**src/rtl/fp_normalize_round_pack_if.sv**
```systemverilog
// Handshake and operand/result bundle for the FP add/sub normalize-round-pack back end.
interface fp_normalize_round_pack_if;
  logic        in_valid;
  logic        in_ready;
  logic        sign1;
  logic        sign2;
  logic [7:0]  exp_res;
  logic [47:0] mantissa1_aligned;
  logic [47:0] mantissa2_aligned;
  logic        nan_in;
  logic        inf1;
  logic        inf2;
  logic [2:0]  frm;
  logic        out_valid;
  logic        out_ready;
  logic [31:0] result;
  logic [4:0]  fflags;

  modport master (
    output in_valid, sign1, sign2, exp_res, mantissa1_aligned, mantissa2_aligned,
           nan_in, inf1, inf2, frm, out_ready,
    input  in_ready, out_valid, result, fflags
  );

  modport slave (
    input  in_valid, sign1, sign2, exp_res, mantissa1_aligned, mantissa2_aligned,
           nan_in, inf1, inf2, frm, out_ready,
    output in_ready, out_valid, result, fflags
  );
endinterface

```
**src/rtl/fp_normalize_round_pack.sv**
```systemverilog
// Add/sub magnitude, normalize, round (RISC-V frm) and pack binary32 with fflags; 4-state FSM.
// Define FP_PACK_BACK2BACK_EN to accept a new bundle in DONE on the same edge as the output handshake.
module fp_normalize_round_pack #(
  parameter logic [31:0] RESET_RESULT = 32'h0000_0000,
  parameter logic [31:0] CANON_NAN    = 32'h7FC0_0000
) (
  input logic                      clk,
  input logic                      rst,
  fp_normalize_round_pack_if.slave bus
);
  typedef enum logic [1:0] {IDLE, NORM, ROUND, DONE} state_t;

  state_t             state;
  logic               sign1_q, sign2_q, nan_q, inf1_q, inf2_q;
  logic [7:0]         exp_q;
  logic [47:0]        m1_q, m2_q;
  logic [2:0]         rm_q;
  logic [46:0]        sig_q;
  logic signed [9:0]  e_q;
  logic               sgn_q, zero_q;
  logic               out_valid_q;
  logic [31:0]        result_q;
  logic [4:0]         fflags_q;
  logic               in_ready_c, accept;

`ifdef FP_PACK_BACK2BACK_EN
  assign in_ready_c = (state == IDLE) || (state == DONE && bus.out_ready);
`else
  assign in_ready_c = (state == IDLE);
`endif
  assign accept        = bus.in_valid && in_ready_c;
  assign bus.in_ready  = in_ready_c;
  assign bus.out_valid = out_valid_q;
  assign bus.result    = result_q;
  assign bus.fflags    = fflags_q;

  // Magnitude and normalization, evaluated in NORM.
  logic [47:0]       mag;
  logic [46:0]       sig_n;
  logic              sgn_n;
  logic signed [9:0] e_base, e_n;
  logic [5:0]        lz, sh;
  always_comb begin
    sgn_n = sign1_q;
    if (sign1_q == sign2_q)  mag = m1_q + m2_q;
    else if (m1_q >= m2_q)   mag = m1_q - m2_q;
    else begin
      mag   = m2_q - m1_q;
      sgn_n = sign2_q;
    end
    e_base = (exp_q == 8'd0) ? 10'sd1 : $signed({2'b00, exp_q});
    lz = 6'd47;
    for (int unsigned i = 0; i < 47; i++)
      if (mag[i]) lz = 6'(46 - i);
    sh = lz;
    if ($signed({4'b0000, lz}) > e_base - 10'sd1) sh = 6'(e_base - 10'sd1);
    if (mag[47]) begin
      // Right shift by one; the dropped bit is folded into the sticky field.
      sig_n = {mag[47:2], mag[1] | mag[0]};
      e_n   = e_base + 10'sd1;
    end else begin
      sig_n = mag[46:0] << sh;
      e_n   = e_base - $signed({4'b0000, sh});
    end
  end

  // Rounding, overflow and special-case selection, evaluated in ROUND.
  logic [23:0]       kept;
  logic              guard, sticky, inc, ovf, inexact, to_inf;
  logic [24:0]       rnd;
  logic signed [9:0] e_f;
  logic [22:0]       frac_f;
  logic [7:0]        exp_f;
  logic [31:0]       res_n;
  logic [4:0]        flg_n;
  always_comb begin
    kept   = sig_q[46:23];
    guard  = sig_q[22];
    sticky = |sig_q[21:0];
    case (rm_q)
      3'b001:  begin inc = 1'b0;                       to_inf = 1'b0;   end
      3'b010:  begin inc = sgn_q & (guard | sticky);   to_inf = sgn_q;  end
      3'b011:  begin inc = ~sgn_q & (guard | sticky);  to_inf = ~sgn_q; end
      3'b100:  begin inc = guard;                      to_inf = 1'b1;   end
      default: begin inc = guard & (sticky | kept[0]); to_inf = 1'b1;   end
    endcase
    rnd = {1'b0, kept} + {24'd0, inc};
    // A subnormal that rounds into bit 46 picks up exponent 1 through rnd[23].
    if (rnd[24]) begin
      e_f    = e_q + 10'sd1;
      frac_f = '0;
    end else begin
      e_f    = rnd[23] ? e_q : 10'sd0;
      frac_f = rnd[22:0];
    end
    exp_f   = e_f[7:0];
    ovf     = (e_f >= 10'sd255);
    inexact = guard | sticky | ovf;
    if (nan_q) begin
      res_n = CANON_NAN;
      flg_n = '0;
    end else if (inf1_q && inf2_q && (sign1_q != sign2_q)) begin
      res_n = CANON_NAN;
      flg_n = 5'b10000;
    end else if (inf1_q || inf2_q) begin
      res_n = {inf1_q ? sign1_q : sign2_q, 8'hFF, 23'd0};
      flg_n = '0;
    end else if (zero_q) begin
      res_n = {(sign1_q == sign2_q) ? sign1_q : (rm_q == 3'b010), 31'd0};
      flg_n = '0;
    end else if (ovf) begin
      res_n = to_inf ? {sgn_q, 8'hFF, 23'd0} : {sgn_q, 31'h7F7F_FFFF};
      flg_n = 5'b00101;
    end else begin
      res_n = {sgn_q, exp_f, frac_f};
      flg_n = {3'b000, (exp_f == 8'd0) & inexact, inexact};
    end
  end

  always_ff @(posedge clk) begin
    if (accept && !rst) begin
      sign1_q <= bus.sign1;
      sign2_q <= bus.sign2;
      exp_q   <= bus.exp_res;
      m1_q    <= bus.mantissa1_aligned;
      m2_q    <= bus.mantissa2_aligned;
      nan_q   <= bus.nan_in;
      inf1_q  <= bus.inf1;
      inf2_q  <= bus.inf2;
      rm_q    <= bus.frm;
    end
  end

  always_ff @(posedge clk) begin
    if (rst) begin
      state       <= IDLE;
      out_valid_q <= 1'b0;
      result_q    <= RESET_RESULT;
      fflags_q    <= '0;
    end else begin
      case (state)
        IDLE:  if (accept) state <= NORM;
        NORM: begin
          sig_q  <= sig_n;
          e_q    <= e_n;
          sgn_q  <= sgn_n;
          zero_q <= (mag == 48'd0);
          state  <= ROUND;
        end
        ROUND: begin
          result_q    <= res_n;
          fflags_q    <= flg_n;
          out_valid_q <= 1'b1;
          state       <= DONE;
        end
        DONE: begin
          if (bus.out_ready) begin
            out_valid_q <= 1'b0;
            state       <= accept ? NORM : IDLE;
          end
        end
        default: state <= IDLE;
      endcase
    end
  end
endmodule

```
**src/flat_wrapper.sv**
```systemverilog
// flat-port wrapper written by rule: the top's interface ports become plain ports
module fp_normalize_round_pack_flat 
#(
  parameter logic [31:0] RESET_RESULT = 32'h0000_0000,
  parameter logic [31:0] CANON_NAN    = 32'h7FC0_0000
)
  (clk, rst, bus_in_valid, bus_sign1, bus_sign2, bus_exp_res, bus_mantissa1_aligned, bus_mantissa2_aligned, bus_nan_in, bus_inf1, bus_inf2, bus_frm, bus_out_ready, bus_in_ready, bus_out_valid, bus_result, bus_fflags);
  fp_normalize_round_pack_if bus_i ();
  input logic clk;
  input logic rst;
  input wire logic [$bits(bus_i.in_valid)-1:0] bus_in_valid;
  input wire logic [$bits(bus_i.sign1)-1:0] bus_sign1;
  input wire logic [$bits(bus_i.sign2)-1:0] bus_sign2;
  input wire logic [$bits(bus_i.exp_res)-1:0] bus_exp_res;
  input wire logic [$bits(bus_i.mantissa1_aligned)-1:0] bus_mantissa1_aligned;
  input wire logic [$bits(bus_i.mantissa2_aligned)-1:0] bus_mantissa2_aligned;
  input wire logic [$bits(bus_i.nan_in)-1:0] bus_nan_in;
  input wire logic [$bits(bus_i.inf1)-1:0] bus_inf1;
  input wire logic [$bits(bus_i.inf2)-1:0] bus_inf2;
  input wire logic [$bits(bus_i.frm)-1:0] bus_frm;
  input wire logic [$bits(bus_i.out_ready)-1:0] bus_out_ready;
  output wire logic [$bits(bus_i.in_ready)-1:0] bus_in_ready;
  output wire logic [$bits(bus_i.out_valid)-1:0] bus_out_valid;
  output wire logic [$bits(bus_i.result)-1:0] bus_result;
  output wire logic [$bits(bus_i.fflags)-1:0] bus_fflags;
  assign bus_i.in_valid = bus_in_valid;
  assign bus_i.sign1 = bus_sign1;
  assign bus_i.sign2 = bus_sign2;
  assign bus_i.exp_res = bus_exp_res;
  assign bus_i.mantissa1_aligned = bus_mantissa1_aligned;
  assign bus_i.mantissa2_aligned = bus_mantissa2_aligned;
  assign bus_i.nan_in = bus_nan_in;
  assign bus_i.inf1 = bus_inf1;
  assign bus_i.inf2 = bus_inf2;
  assign bus_i.frm = bus_frm;
  assign bus_i.out_ready = bus_out_ready;
  assign bus_in_ready = bus_i.in_ready;
  assign bus_out_valid = bus_i.out_valid;
  assign bus_result = bus_i.result;
  assign bus_fflags = bus_i.fflags;
  fp_normalize_round_pack #(.RESET_RESULT(RESET_RESULT), .CANON_NAN(CANON_NAN)) u_core (.clk(clk), .rst(rst), .bus(bus_i));
endmodule
```
**config.mk**
```make
export PLATFORM = ihp-sg13g2
export DESIGN_NAME = fp_normalize_round_pack_flat
export DESIGN_NICKNAME = d
export VERILOG_FILES = /design/src/rtl/fp_normalize_round_pack_if.sv /design/src/rtl/fp_normalize_round_pack.sv /design/src/flat_wrapper.sv
export SDC_FILE = /design/constraint.sdc
export NUM_CORES = 1
export LEC_CHECK = 0
export BUFFER_PORTS_ARGS = -buffer_cell sg13g2_buf_2
export CORE_ASPECT_RATIO = 1.75
export CORE_MARGIN = 20
export CORE_UTILIZATION = 56
export CTS_CLUSTER_SIZE = 8
export DETAILED_ROUTE_END_ITERATION = 10
export HOLD_SLACK_MARGIN = 0.05
export PLACE_DENSITY = 0.86
export RECOVER_POWER = 100
export SLEW_MARGIN = 20
export SYNTH_ARGS = -nofsm -noshare
export SYNTH_HDL_FRONTEND = slang
export SYNTH_SLANG_ARGS = --single-unit
```
**constraint.sdc**
```tcl
create_clock -name clk -period 5.4 [get_ports clk]
set_clock_uncertainty 0.2 [all_clocks]
set_input_delay 0.54 -clock clk [delete_from_list [all_inputs] [get_ports clk]]
set_output_delay 0.54 -clock clk [all_outputs]
set_load 0.01 [all_outputs]
```
# Word level (Yosys, flattened, before mapping)
# Cells that the tools add are included.
# op_classes
n_mux	79
n_mul	0
n_eq_ne	11
add_sub_neg	8
reduce_logical	15
n_lt_le_gt_ge	3
bitwise	10
div_mod_pow	0
n_shift	1
# ops
operator	count
two-way mux 6 bit	33
two-way mux 32 bit	4
two-way mux 48 bit	2
subtractor 48 bit	2
adder 48 bit	1
greater-or-equal comparator 48 bit	1
zero test 48 bit	1
left shift 47 x 6 -> 47 bit	1
two-way mux 46 bit	1
two-way mux 4 bit	8
two-way mux 31 bit	1
two-way mux 10 bit	3
adder 24 x 1 -> 25 bit	1
two-way mux 24 bit	1
two-way mux 23 bit	1
OR reduction 22 bit	1
adder 10 x 2 -> 10 bit, second input constant	2
two-way mux 5 bit	4
zero test 8 bit	2
two-way mux 3 bit	5
greater-or-equal comparator 10 x 9 -> 1 bit, second input constant	1
> comparator 7 x 10 -> 1 bit	1
subtractor 10 x 2 -> 10 bit, second input constant	1
subtractor 10 x 7 -> 10 bit	1
other kinds (24)	48
# totals
elab_cells	145
latch_bits	0
romBits	0
ramBits	0
n_memories	0
input_bits	116
out_inout_bits	39
regBits	211

# Logic depth before layout (Yosys ltp)
# Gate-level depths: netlist of run 1.
# logic_depth
word_depth	54
mapped_depth	41
ltp_nobuf	25

# Least setup slack after synthesis of run 1
# Ideal clock, no wire load.
# synth_timing
path_type	register to register
startpoint	register u_core.m2_q[0]
endpoint	register u_core.sig_q[46]
path_stages_with_launch	39
t_arrival_ps	4260
setup_ps	118
slack_ps	822
cell_sequence	dfrbpq_1 > buf_4 > nor2b_2 > buf_8 > a221oi_1 > buf_2 > and4_1 > buf_4 > o21ai_1 > nand3_1 > a221oi_1 > buf_4 > a21o_1 > buf_4 > buf_16 > buf_16 > mux2_1 > o21ai_1 > [3 not listed] > nand4_1 > buf_2 > nor3_1 > nand3_1 > a221oi_1 > buf_2 > nand3_1 > a21oi_1 > a21o_2 > buf_16 > mux2_1 > buf_2 > mux2_1 > mux2_1 > o21ai_1 > a21oi_2 > o21ai_1 > mux2_1
# synth_via
elab_chain_len	53
elab_cells_between_ends	56
cone_classes	add/sub (3); order compare (2); shift (1); mux (50)
# synth_lines
element	line_no	text
start, declared	fp_normalize_round_pack.sv:16	logic [47:0] m1_q, m2_q;
start signal, assigned	fp_normalize_round_pack.sv:126	m2_q <= bus.mantissa2_aligned;
subtractor 48 bit, or another cell as far along	fp_normalize_round_pack.sv:48	mag = m2_q - m1_q;
two-way mux 48 bit	fp_normalize_round_pack.sv:46	else if (m1_q >= m2_q) mag = m1_q - m2_q;
two-way mux 48 bit (*)	fp_normalize_round_pack.sv:45	if (sign1_q == sign2_q) mag = m1_q + m2_q;
two-way mux 1 bit	fp_normalize_round_pack.sv:54	if (mag[i]) lz = 6'(46 - i);
two-way mux 2 bit (2 in a row)	fp_normalize_round_pack.sv:54	
two-way mux 3 bit (4 in a row)	fp_normalize_round_pack.sv:54	
two-way mux 4 bit (8 in a row)	fp_normalize_round_pack.sv:54	
two-way mux 6 bit (32 in a row)	fp_normalize_round_pack.sv:54	
> comparator 7 x 10 -> 1 bit	fp_normalize_round_pack.sv:56	if ($signed({4'b0000, lz}) > e_base - 10'sd1) sh = 6'(e_base - 10'sd1);
two-way mux 6 bit	fp_normalize_round_pack.sv:56	
left shift 47 x 6 -> 47 bit	fp_normalize_round_pack.sv:62	sig_n = mag[46:0] << sh;
end signal, assigned	fp_normalize_round_pack.sv:144	sig_q <= sig_n;
end, declared	fp_normalize_round_pack.sv:18	logic [46:0] sig_q;
# Every way passes the cells marked *; elsewhere a longest branch is shown, timed or not.
# A chain may end at the register's enable or synchronous reset.

# Worst setup path in the final report of run 1
# layout_timing
startpoint	register u_core.m1_q[8]
endpoint	register u_core.sig_q[29]
# layout_via
elab_chain_len	54
elab_cells_between_ends	57
cone_classes	add/sub (3); order compare (2); shift (1); mux (51)
# layout_lines
element	line_no	text
start, declared	fp_normalize_round_pack.sv:16	
start signal, assigned	fp_normalize_round_pack.sv:125	m1_q <= bus.mantissa1_aligned;
greater-or-equal comparator 48 bit	fp_normalize_round_pack.sv:46	
two-way mux 48 bit	fp_normalize_round_pack.sv:46	
two-way mux 48 bit (*)	fp_normalize_round_pack.sv:45	
two-way mux 1 bit	fp_normalize_round_pack.sv:54	
two-way mux 2 bit (2 in a row)	fp_normalize_round_pack.sv:54	
two-way mux 3 bit (4 in a row)	fp_normalize_round_pack.sv:54	
two-way mux 4 bit (8 in a row)	fp_normalize_round_pack.sv:54	
two-way mux 6 bit (32 in a row)	fp_normalize_round_pack.sv:54	
> comparator 7 x 10 -> 1 bit	fp_normalize_round_pack.sv:56	
two-way mux 6 bit	fp_normalize_round_pack.sv:56	
left shift 47 x 6 -> 47 bit	fp_normalize_round_pack.sv:62	
two-way mux 46 bit (*)	fp_normalize_round_pack.sv:57	if (mag[47]) begin
# Marked as above.

==> run metrics, run 1 <==
via/cell ratio=7.12; wl on Metal2=56100 um; drt total wl=125000 um; pre-CTS WS=0.100 ns; yosys warns=1; Hold Vio Cnt, Final=0; register area=10200 um^2; first drt pass iteration count=5; multi-input logic area=31500 um^2; Hold WS=0.0814 ns; crit path kind=reg2reg; GR Util Metal3=16.5%; GPL Wtd Cong=0.651; clock root cell=buf_16; Yosys reg bits=209; vias in the first global route=26600; max-slew violations=0; row count=101; period utilization=97.9%; Metal2 Usage GRT=36.9%; # diodes=0; status=complete, no violations; ANT nets after route=0; largest net degree at the start of global routing=9; dpl cell area=49600 um^2; Critical Path Most Common Cell=o21ai_1; Max Fclk=189 MHz; library cells used by synthesis=42; initial DRC count=3415; TAP cells=0; Slowest-stage cell, CP=a221oi_1; Crit path largest cell delay=0.33 ns; number of buffers created by CTS=32; GR Overflow Total=0; Clock Latency Late Sink=0.27 ns; minimum clock period=5.29 ns; Die Area=112000 um^2; Detailed Place HPWL=106000 um; nets@finish=4405; Bufs and invs on worst path=10; Layout fillers=4686; Port Buffers=153; initial antenna violation count=0; DR WL Metal4=26000 um; Seq/Total Area, Yosys=21.3%; GRT busiest layer=Metal2; Mean Syn Cell Area=12.5 um^2; Top Ports=155; GR Util Metal4=5.40%; Hold Path Class=reg2reg; Die Y=428 um; share of cells above drive strength 1=7.46%; Synth Cell Area=48100 um^2; Starting Density=57.0%; Post-CTS Hold Fix Bufs=0; Slew HR=57.6%; CTS tree=done; Finished Core Util=61.4%; Metal3 wire length=43000 um; CP max FO=8; Via Count=30500; Crit path required time=5.32 ns; Clock Pin Slew Worst Setup and Hold Paths=0.03 ns; setup ws final=0.114 ns; # H-tree levels=2; Routed wire per std cell=29.2 um; first-pass GRT wire length=185000 um; gr usage total=14.0%; Post-Syn Instances=3852; clk buf depth=3; max-fanout violation count=0; Final Instance Area=51900 um^2; CP arrival=5.20 ns; Slew @ Worst Pin=1.06 ns; core area=84500 um^2; Max-cap violations=0; Synth-to-Final Area Change=7.80%; delay-heaviest family, CP=compound AO/OA/AOI/OAI gates; Setup-failing EPs final=0; CTS Sinks=209; Crit. End Element=flop; DRC violations left=0; crit path launch type=flop; Die W=262 um; Synth Flop Type=dfrbpq_1
kinds of logic (layout without fill, tap and decap cells):
logic type | after synthesis | after routing | synth area share (%)
AO/OA/AOI/OAI | 967 | 967 | 21.1
XOR/XNOR | 125 | 125 | 3.77
buffers and inverters | 717 | 947 | 13.6
flip-flops | 209 | 209 | 21.3
multiplexers | 277 | 277 | 11.1
other | 2 | 210 | 0.0302
AND/OR/NAND/NOR | 1555 | 1555 | 29.1
layer usage:
metal | up-vias | share of wire (%)
Metal5 | - | 0.24
Metal4 | 69 | 21
Metal3 | 2685 | 34
Metal2 | 13600 | 45
Metal1 | 14200 | -
timing repair:
action                                  4_1_cts  5_1_grt
endpoints found under the setup margin        0       52
gates resized for setup                       0       59
endpoints found under the hold margin         0        0
setup buffers                                 0       65
layout make-up:
class                      count  share of cell area (%)
sequential                   209                    19.8
clock buffer                  34                    2.97
clock inverter                 1                  0.0105
inverter                     155                    1.63
tie                          210                    2.94
timing repair buffer         757                    12.1
multi-input combinational   2924                    60.6
worst paths after layout:
check / slack [ns] / start / to / cells after the start
hold / removal: 0.08 / u_core.sig_q[9]$_DFFE_PP_ / u_core.sig_q[9]$_DFFE_PP_ / 2
setup reg to reg: 0.11 / u_core.m1_q[8]$_DFFE_PP_ / u_core.sig_q[29]$_DFFE_PP_ / 33
hold reg to reg: 0.08 / u_core.sig_q[9]$_DFFE_PP_ / u_core.sig_q[9]$_DFFE_PP_ / 2
setup / recovery: 0.11 / u_core.m1_q[8]$_DFFE_PP_ / u_core.sig_q[29]$_DFFE_PP_ / 33
worst reg2reg max path: cells and delay by family, from the launching register on:
family                 cells  stage delay, ns
AOI/OAI and AO/OA         13            2.01
buffers and inverters     10            1.06
and+or+nand+nor            7            1.06
muxes                      3            0.57
DFF                        1            0.24
synth_stat cells (121+ instances only):
cell type / n / area [um^2]
a21oi_1: 287 / 2600
buf_2: 150 / 1360
dfrbpq_1: 209 / 10200
nand3_1: 128 / 1160
nor2_1: 337 / 2450
buf_1: 284 / 2060
mux2_1: 260 / 4720
inv_1: 155 / 844
nor3_1: 121 / 1100
a221oi_1: 147 / 2130
nand2_1: 311 / 2260
o21ai_1: 331 / 3000
sequential cells by signal (all words and copies together) (netlist names):
name / flops
u_core.m1_q: 48
u_core.bus.fflags: 4
u_core.nan_q: 1
u_core.exp_q: 8
u_core.zero_q: 1
u_core.inf1_q: 1
u_core.inf2_q: 1
u_core.sig_q: 47
u_core.sgn_q: 1
u_core.bus.out_valid: 1
u_core.bus.result: 32
u_core.rm_q: 3
u_core.m2_q: 48
u_core.state: 2
u_core.sign1_q: 1
u_core.e_q: 9
u_core.sign2_q: 1
cell usage in the layout (no fill, tap or decap), types with 89 or more instances in the layout:
master and count:
tiehi 209, xnor2_1 89, o21ai_1 331, and2_1 93, nand3_1 128, mux2_1 260, nand2_1 310, nand2b_1 113
a21o_1 105, a21oi_1 284, a221oi_1 147, inv_1 156, buf_2 178, nor3_1 119, nor2_1 335, buf_1 547
dfrbpq_1 203
metrics by stage:
stage / setup TNS (ns) / instances
floorplan: 0 / 4060
global placement: 0 / 4189
detailed placement: 0 / 4190
CTS: 0 / 4225
global route: -0.466 / 4290
finish: 0 / 4290
Power of run 1 is not shown: default switching activity piles up to over one toggle a cycle in this logic, so the estimate is an artifact.
==> inputs of run 2 (changes only) <==
--- a/config.mk
+++ b/config.mk
@@ -14,6 +14,7 @@
 export HOLD_SLACK_MARGIN = 0.05
 export PLACE_DENSITY = 0.86
 export RECOVER_POWER = 100
+export REMOVE_ABC_BUFFERS = 1
 export SLEW_MARGIN = 20
 export SYNTH_ARGS = -nofsm -noshare
 export SYNTH_HDL_FRONTEND = slang
==> run 2 against run 1 <==
Register-to-register slack worse by 0.05 ns. Cell area is 0.26% lower. Worst setup slack worse by 0.045 ns. Critical endpoint is now u_core.sig_q[34]$_DFFE_PP_.
==> run metrics, run 2 (synthesis gave the netlist of run 1 again) <==
period utilization=98.7% (+0.84 points); Synth-to-Final Area Change=7.52%; Bufs and invs on worst path=9 (-1); initial antenna violation count=0 (unchanged); register area=10300 um^2 (about the same); Max-cap violations=0 (unchanged); clk buf depth=3 (unchanged); minimum clock period=5.33 ns (+0.0454 ns); Hold Path Depth=2 (unchanged); drt total wl=125000 um (about the same); CTS tree=done; Slew @ Worst Pin=1.00 ns (-0.0612 ns); commonest cells after routing, fill and taps aside=buf_1, nor2_1, o21ai_1; Finished Core Util=61.3% (-0.16 points); Hold Path Class=reg2reg; clock root cell=buf_16; Routed wire per std cell=29.3 um (+0.34%); Die W=262 um (unchanged); share of cells above drive strength 1=7.40% (-0.062 points); delay-heaviest family, CP=compound AO/OA/AOI/OAI gates; crit path kind=reg2reg; Max Fclk=188 MHz (-0.85%); core area=84500 um^2 (unchanged); CP max FO=8 (unchanged); Post-CTS Hold Fix Bufs=0 (unchanged); DRC violations left=0 (unchanged); Hold Path Origin=u_core.sig_q[9]$_DFFE_PP_; initial DRC count=3363 (-1.5%); Metal2 Usage GRT=37.5% (+0.64 points); gr usage total=14.1% (+0.10 points); Crit. End Element=flop; nets@finish=4387 (-0.41%); GPL Wtd Cong=0.668 (+2.6%); # diodes=0 (unchanged); # H-tree levels=2 (unchanged); reg-to-reg endpoint=u_core.sig_q[34]$_DFFE_PP_; TAP cells=0 (unchanged); Port Buffers=153 (unchanged); r2r startpoint=u_core.m2_q[0]$_DFFE_PP_; Crit path required time=5.33 ns (about the same); Levels on crit path=32 (-3.0%); max-fanout violation count=0 (unchanged); first drt pass iteration count=7 (+2); Hold Vio Cnt, Final=0 (unchanged); GRT busiest layer=Metal2; max-slew violations=0 (unchanged); Slowest-stage cell, CP=a221oi_1; Clock Latency Late Sink=0.27 ns (about the same); multi-input logic area=31500 um^2 (+0.13%); Crit path largest cell delay=0.35 ns (+0.02 ns); Slew HR=60.1% (+2.4 points); biggest regs=u_core.m1_q (48), u_core.m2_q (48), u_core.sig_q (47); Clock Pin Slew Worst Setup and Hold Paths=0.03 ns (about the same); Top Ports=155 (unchanged); commonest non-fill, non-tap cell in the layout=buf_1; crit path launch type=flop; Layout fillers=4711 (+0.53%); GR Overflow Total=0 (unchanged); pre-CTS WS=0.0218 ns (-0.0786 ns); final setup TNS=0 ns (unchanged); Die Area=112000 um^2 (unchanged); GR Util Metal4=5.78% (+0.38 points); largest net degree at the start of global routing=9 (unchanged); worst-case reg-to-reg path depth=32 (-3.0%); CP arrival=5.26 ns (+0.06 ns); Worst R2R Setup Slack=0.07 ns (-0.05 ns); via/cell ratio=7.17 (+0.75%); WHS Endpoint=u_core.sig_q[9]$_DFFE_PP_; Starting Density=57.0% (unchanged); Setup-failing EPs final=0 (unchanged); Via Count=30600 (+0.33%); Die Y=428 um (unchanged); first-pass GRT wire length=185000 um (+0.16%); vias in the first global route=26600 (+0.049%); ANT nets after route=0 (unchanged); status=complete, no violations; Detailed Place HPWL=105000 um (-0.61%); number of buffers created by CTS=32 (unchanged); row count=101 (unchanged); setup ws final=0.0687 ns (-0.0454 ns); CTS Sinks=209 (unchanged); GR Util Metal3=16.1% (-0.44 points)
## run 2: cell types whose count changed in the layout (fill, tap and decap cells not counted), sizes merged
cell,change
buf,-18
## run 2: through the flow
| stage | instance area (um^2) | cells | hold slack, ns |
|---|---|---|---|
| floorplan | 43900 | 3498 | 0.0606 |
| global placement | 49500 | 4171 | 0.0745 |
| detailed placement | 49500 | 4171 | 0.0789 |
| CTS | 51000 | 4206 | 0.0856 |
| global route | 51800 | 4272 | 0.0985 |
| finish | 51800 | 4272 | 0.0854 |
## run 2: worst register-to-register path: cells and delay by family (launching register included)
family / cells / stage delay [ns]
buffers and inverters: 9 / 1.09
DFF: 1 / 0.22
muxes: 3 / 0.51
AOI/OAI and AO/OA: 12 / 2.08
xor gates and xnor gates: 1 / 0.13
and+or+nand+nor: 7 / 0.98
## run 2: worst max path at each step
stage	startpoint	to
floorplan	u_core.m1_q[32]$_DFFE_PP_	u_core.sig_q[15]$_DFFE_PP_
global placement	u_core.m1_q[41]$_DFFE_PP_	u_core.sig_q[21]$_DFFE_PP_
detailed placement	u_core.m1_q[31]$_DFFE_PP_	u_core.sig_q[42]$_DFFE_PP_
CTS	u_core.m2_q[0]$_DFFE_PP_	u_core.sig_q[42]$_DFFE_PP_
global route	u_core.m1_q[16]$_DFFE_PP_	u_core.sig_q[34]$_DFFE_PP_
finish	u_core.m2_q[0]$_DFFE_PP_	u_core.sig_q[34]$_DFFE_PP_
## run 2: metal layers
layer	routed length, um	up-vias
Metal4	26200	97
Metal1	-	14200
Metal5	372	-
Metal3	41500	2718
Metal2	57300	13600
## run 2: timing repair
item | in CTS | in global routing
setup endpoints to repair | 1 | 53
gates resized for setup | 1 | 57
setup buffers | 0 | 66
pin swaps | 0 | 55
## run 2: layout make-up
type / instances / share of cell area [%]
multi-input combinational: 2924 / 60.9
sequential: 209 / 19.8
timing repair buffer: 739 / 11.7
clock buffer: 34 / 2.98
tie: 210 / 2.94
inverter: 155 / 1.63
clock inverter: 1 / 0.0105
Power of run 2 is left out for the same reason.
==> inputs of run 3 (changes only) <==
--- a/config.mk
+++ b/config.mk
@@ -12,6 +12,7 @@
 export CTS_CLUSTER_SIZE = 8
 export DETAILED_ROUTE_END_ITERATION = 10
 export HOLD_SLACK_MARGIN = 0.05
+export MAX_ROUTING_LAYER = Metal4
 export PLACE_DENSITY = 0.86
 export RECOVER_POWER = 100
 export REMOVE_ABC_BUFFERS = 1
==> run 3 against run 2 <==
Critical path type unchanged. Worst hold slack worse by 0.0012 ns. Global-route usage up 5.4 points. Flip-flop and latch count unchanged. Worst setup slack better by 0.0022 ns. Critical path depth did not move. Final cell count hardly changed. Sequential share of layout area about the same. First-iteration DRC count decreased by 2.3%. Wire length rose by 0.20%.
==> run metrics, run 3 (synthesis gave the netlist of run 1 again) <==
biggest regs=u_core.m1_q (48), u_core.m2_q (48), u_core.sig_q (47); DR WL Metal4=26500 um (+1.0%); CTS tree=done; gr usage total=19.5% (+5.4 points); CP max FO=8 (unchanged); largest net degree at the start of global routing=9 (unchanged); Detailed Place HPWL=105000 um (unchanged); crit path capture=u_core.sig_q[43]$_DFFE_PP_; clk buf depth=3 (unchanged); r2r startpoint=u_core.m2_q[1]$_DFFE_PP_; Routed wire per std cell=29.4 um (+0.13%); initial antenna violation count=0 (unchanged); row count=101 (unchanged); Slew HR=60.7% (+0.61 points); # diodes=0 (unchanged); core area=84500 um^2 (unchanged); Clock Pin Slew Worst Setup and Hold Paths=0.03 ns (about the same); Clock Latency Late Sink=0.27 ns (about the same); first drt pass iteration count=5 (-2); vias in the first global route=26800 (+0.49%); clock root cell=buf_16; initial DRC count=3285 (-2.3%); commonest non-fill, non-tap cell in the layout=buf_1; Crit path largest cell delay=0.34 ns (about the same); CTS Sinks=209 (unchanged); period utilization=98.7% (about the same); ANT nets after route=0 (unchanged); Max Fclk=188 MHz (about the same); DRC violations left=0 (unchanged); max-fanout violation count=0 (unchanged); Hold Path Class=reg2reg; Metal3 wire length=42100 um (+1.4%); status=complete, no violations; commonest cells after routing, fill and taps aside=buf_1, o21ai_1, nor2_1; Die W=262 um (unchanged); Levels on crit path=32 (unchanged); Critical Path Most Common Cell=a221oi_1; Hold Path Depth=2 (unchanged); Worst R2R Setup Slack=0.07 ns (about the same); Slew @ Worst Pin=0.986 ns (-0.0152 ns); Die Area=112000 um^2 (unchanged); Port Buffers=153 (unchanged); share of cells above drive strength 1=7.42% (+0.018 points); # H-tree levels=2 (unchanged); Crit. End Element=flop; Slowest-stage cell, CP=a221oi_1; worst-case reg-to-reg path depth=32 (unchanged); wl on Metal2=57000 um (-0.39%); Setup-failing EPs final=0 (unchanged); max-slew violations=0 (unchanged); Crit path required time=5.33 ns (about the same); Starting Density=57.0% (unchanged); Max-cap violations=0 (unchanged); reg-to-reg endpoint=u_core.sig_q[43]$_DFFE_PP_; drt total wl=126000 um (+0.20%); first-pass GRT wire length=186000 um (+0.18%); Post-CTS Hold Fix Bufs=0 (unchanged); nets@finish=4390 (+0.068%); number of buffers created by CTS=32 (unchanged); GR Overflow Total=0 (unchanged); minimum clock period=5.33 ns (-0.00220 ns); TAP cells=0 (unchanged); Via Count=30800 (+0.42%); delay-heaviest family, CP=compound AO/OA/AOI/OAI gates; Die Y=428 um (unchanged); crit path launch type=flop; Hold Vio Cnt, Final=0 (unchanged); Top Ports=155 (unchanged); final setup TNS=0 ns (unchanged); via/cell ratio=7.20 (+0.35%); Setup crit start=u_core.m2_q[1]$_DFFE_PP_; Synth-to-Final Area Change=7.59% (about the same); CP arrival=5.26 ns (about the same); GPL Wtd Cong=0.854 (+28%); crit path kind=reg2reg; Bufs and invs on worst path=7 (-2)
## run 3: changes by cell type in the layout (fill, tap and decap cells not counted), sizes merged
cell / previous run / this run
buf: 773 / 776
## run 3: worst min-delay path by stage
stage | startpoint | endpoint | slack (ns)
CTS | u_core.sig_q[15]$_DFFE_PP_ | u_core.sig_q[15]$_DFFE_PP_ | 0.09
global route | u_core.sig_q[15]$_DFFE_PP_ | u_core.sig_q[15]$_DFFE_PP_ | 0.1
finish | u_core.sig_q[15]$_DFFE_PP_ | u_core.sig_q[15]$_DFFE_PP_ | 0.08
floorplan | u_core.sig_q[8]$_DFFE_PP_ | u_core.sig_q[8]$_DFFE_PP_ | 0.06
detailed placement | u_core.sig_q[15]$_DFFE_PP_ | u_core.sig_q[15]$_DFFE_PP_ | 0.08
global placement | u_core.sig_q[15]$_DFFE_PP_ | u_core.sig_q[15]$_DFFE_PP_ | 0.07
## run 3: cell type report
type                       instances  area, um^2
inverter                         155         844
timing repair buffer             742        6100
tie                              210        1520
sequential                       209       10300
clock buffer                      34        1540
fill                            4705       32700
clock inverter                     1        5.44
multi-input combinational       2924       31500
## run 3: metal layers
metal / up-vias / track usage [%] / share of wire (%)
Metal5: - / - / 0
Metal2: 13600 / 37.3 / 45
Metal3: 2925 / 16.1 / 34
Metal4: 0 / 6.01 / 21
Metal1: 14200 / - / -
## run 3: stage by stage
stage                     hold slack (ns)  worst slack [ns]  instances  utilization (%)  instance area, um^2
after global routing               0.0985           -0.0906       4275             61.3                51800
after floorplan                    0.0606             -1.82       3498                -                43900
final                              0.0843            0.0709       4275             61.3                51800
after detailed placement           0.0789            0.0218       4171             58.6                49500
after global placement             0.0745             0.143       4171             58.6                49500
after CTS                          0.0856            0.0235       4206             60.4                51000
## run 3: timing repair
item                                    in CTS  in global routing
gates resized for setup                      1                 59
setup buffers                                0                 69
pin swaps                                    0                 54
endpoints found under the hold margin        0                  0
endpoints found under the setup margin       1                 53
## run 3: worst min-delay path, cell delays in order, from the launching register on
cell      delay, ns
dfrbpq_1       0.17
nand2_1        0.04
o21ai_1        0.04
Power of run 3 is left out for the same reason.
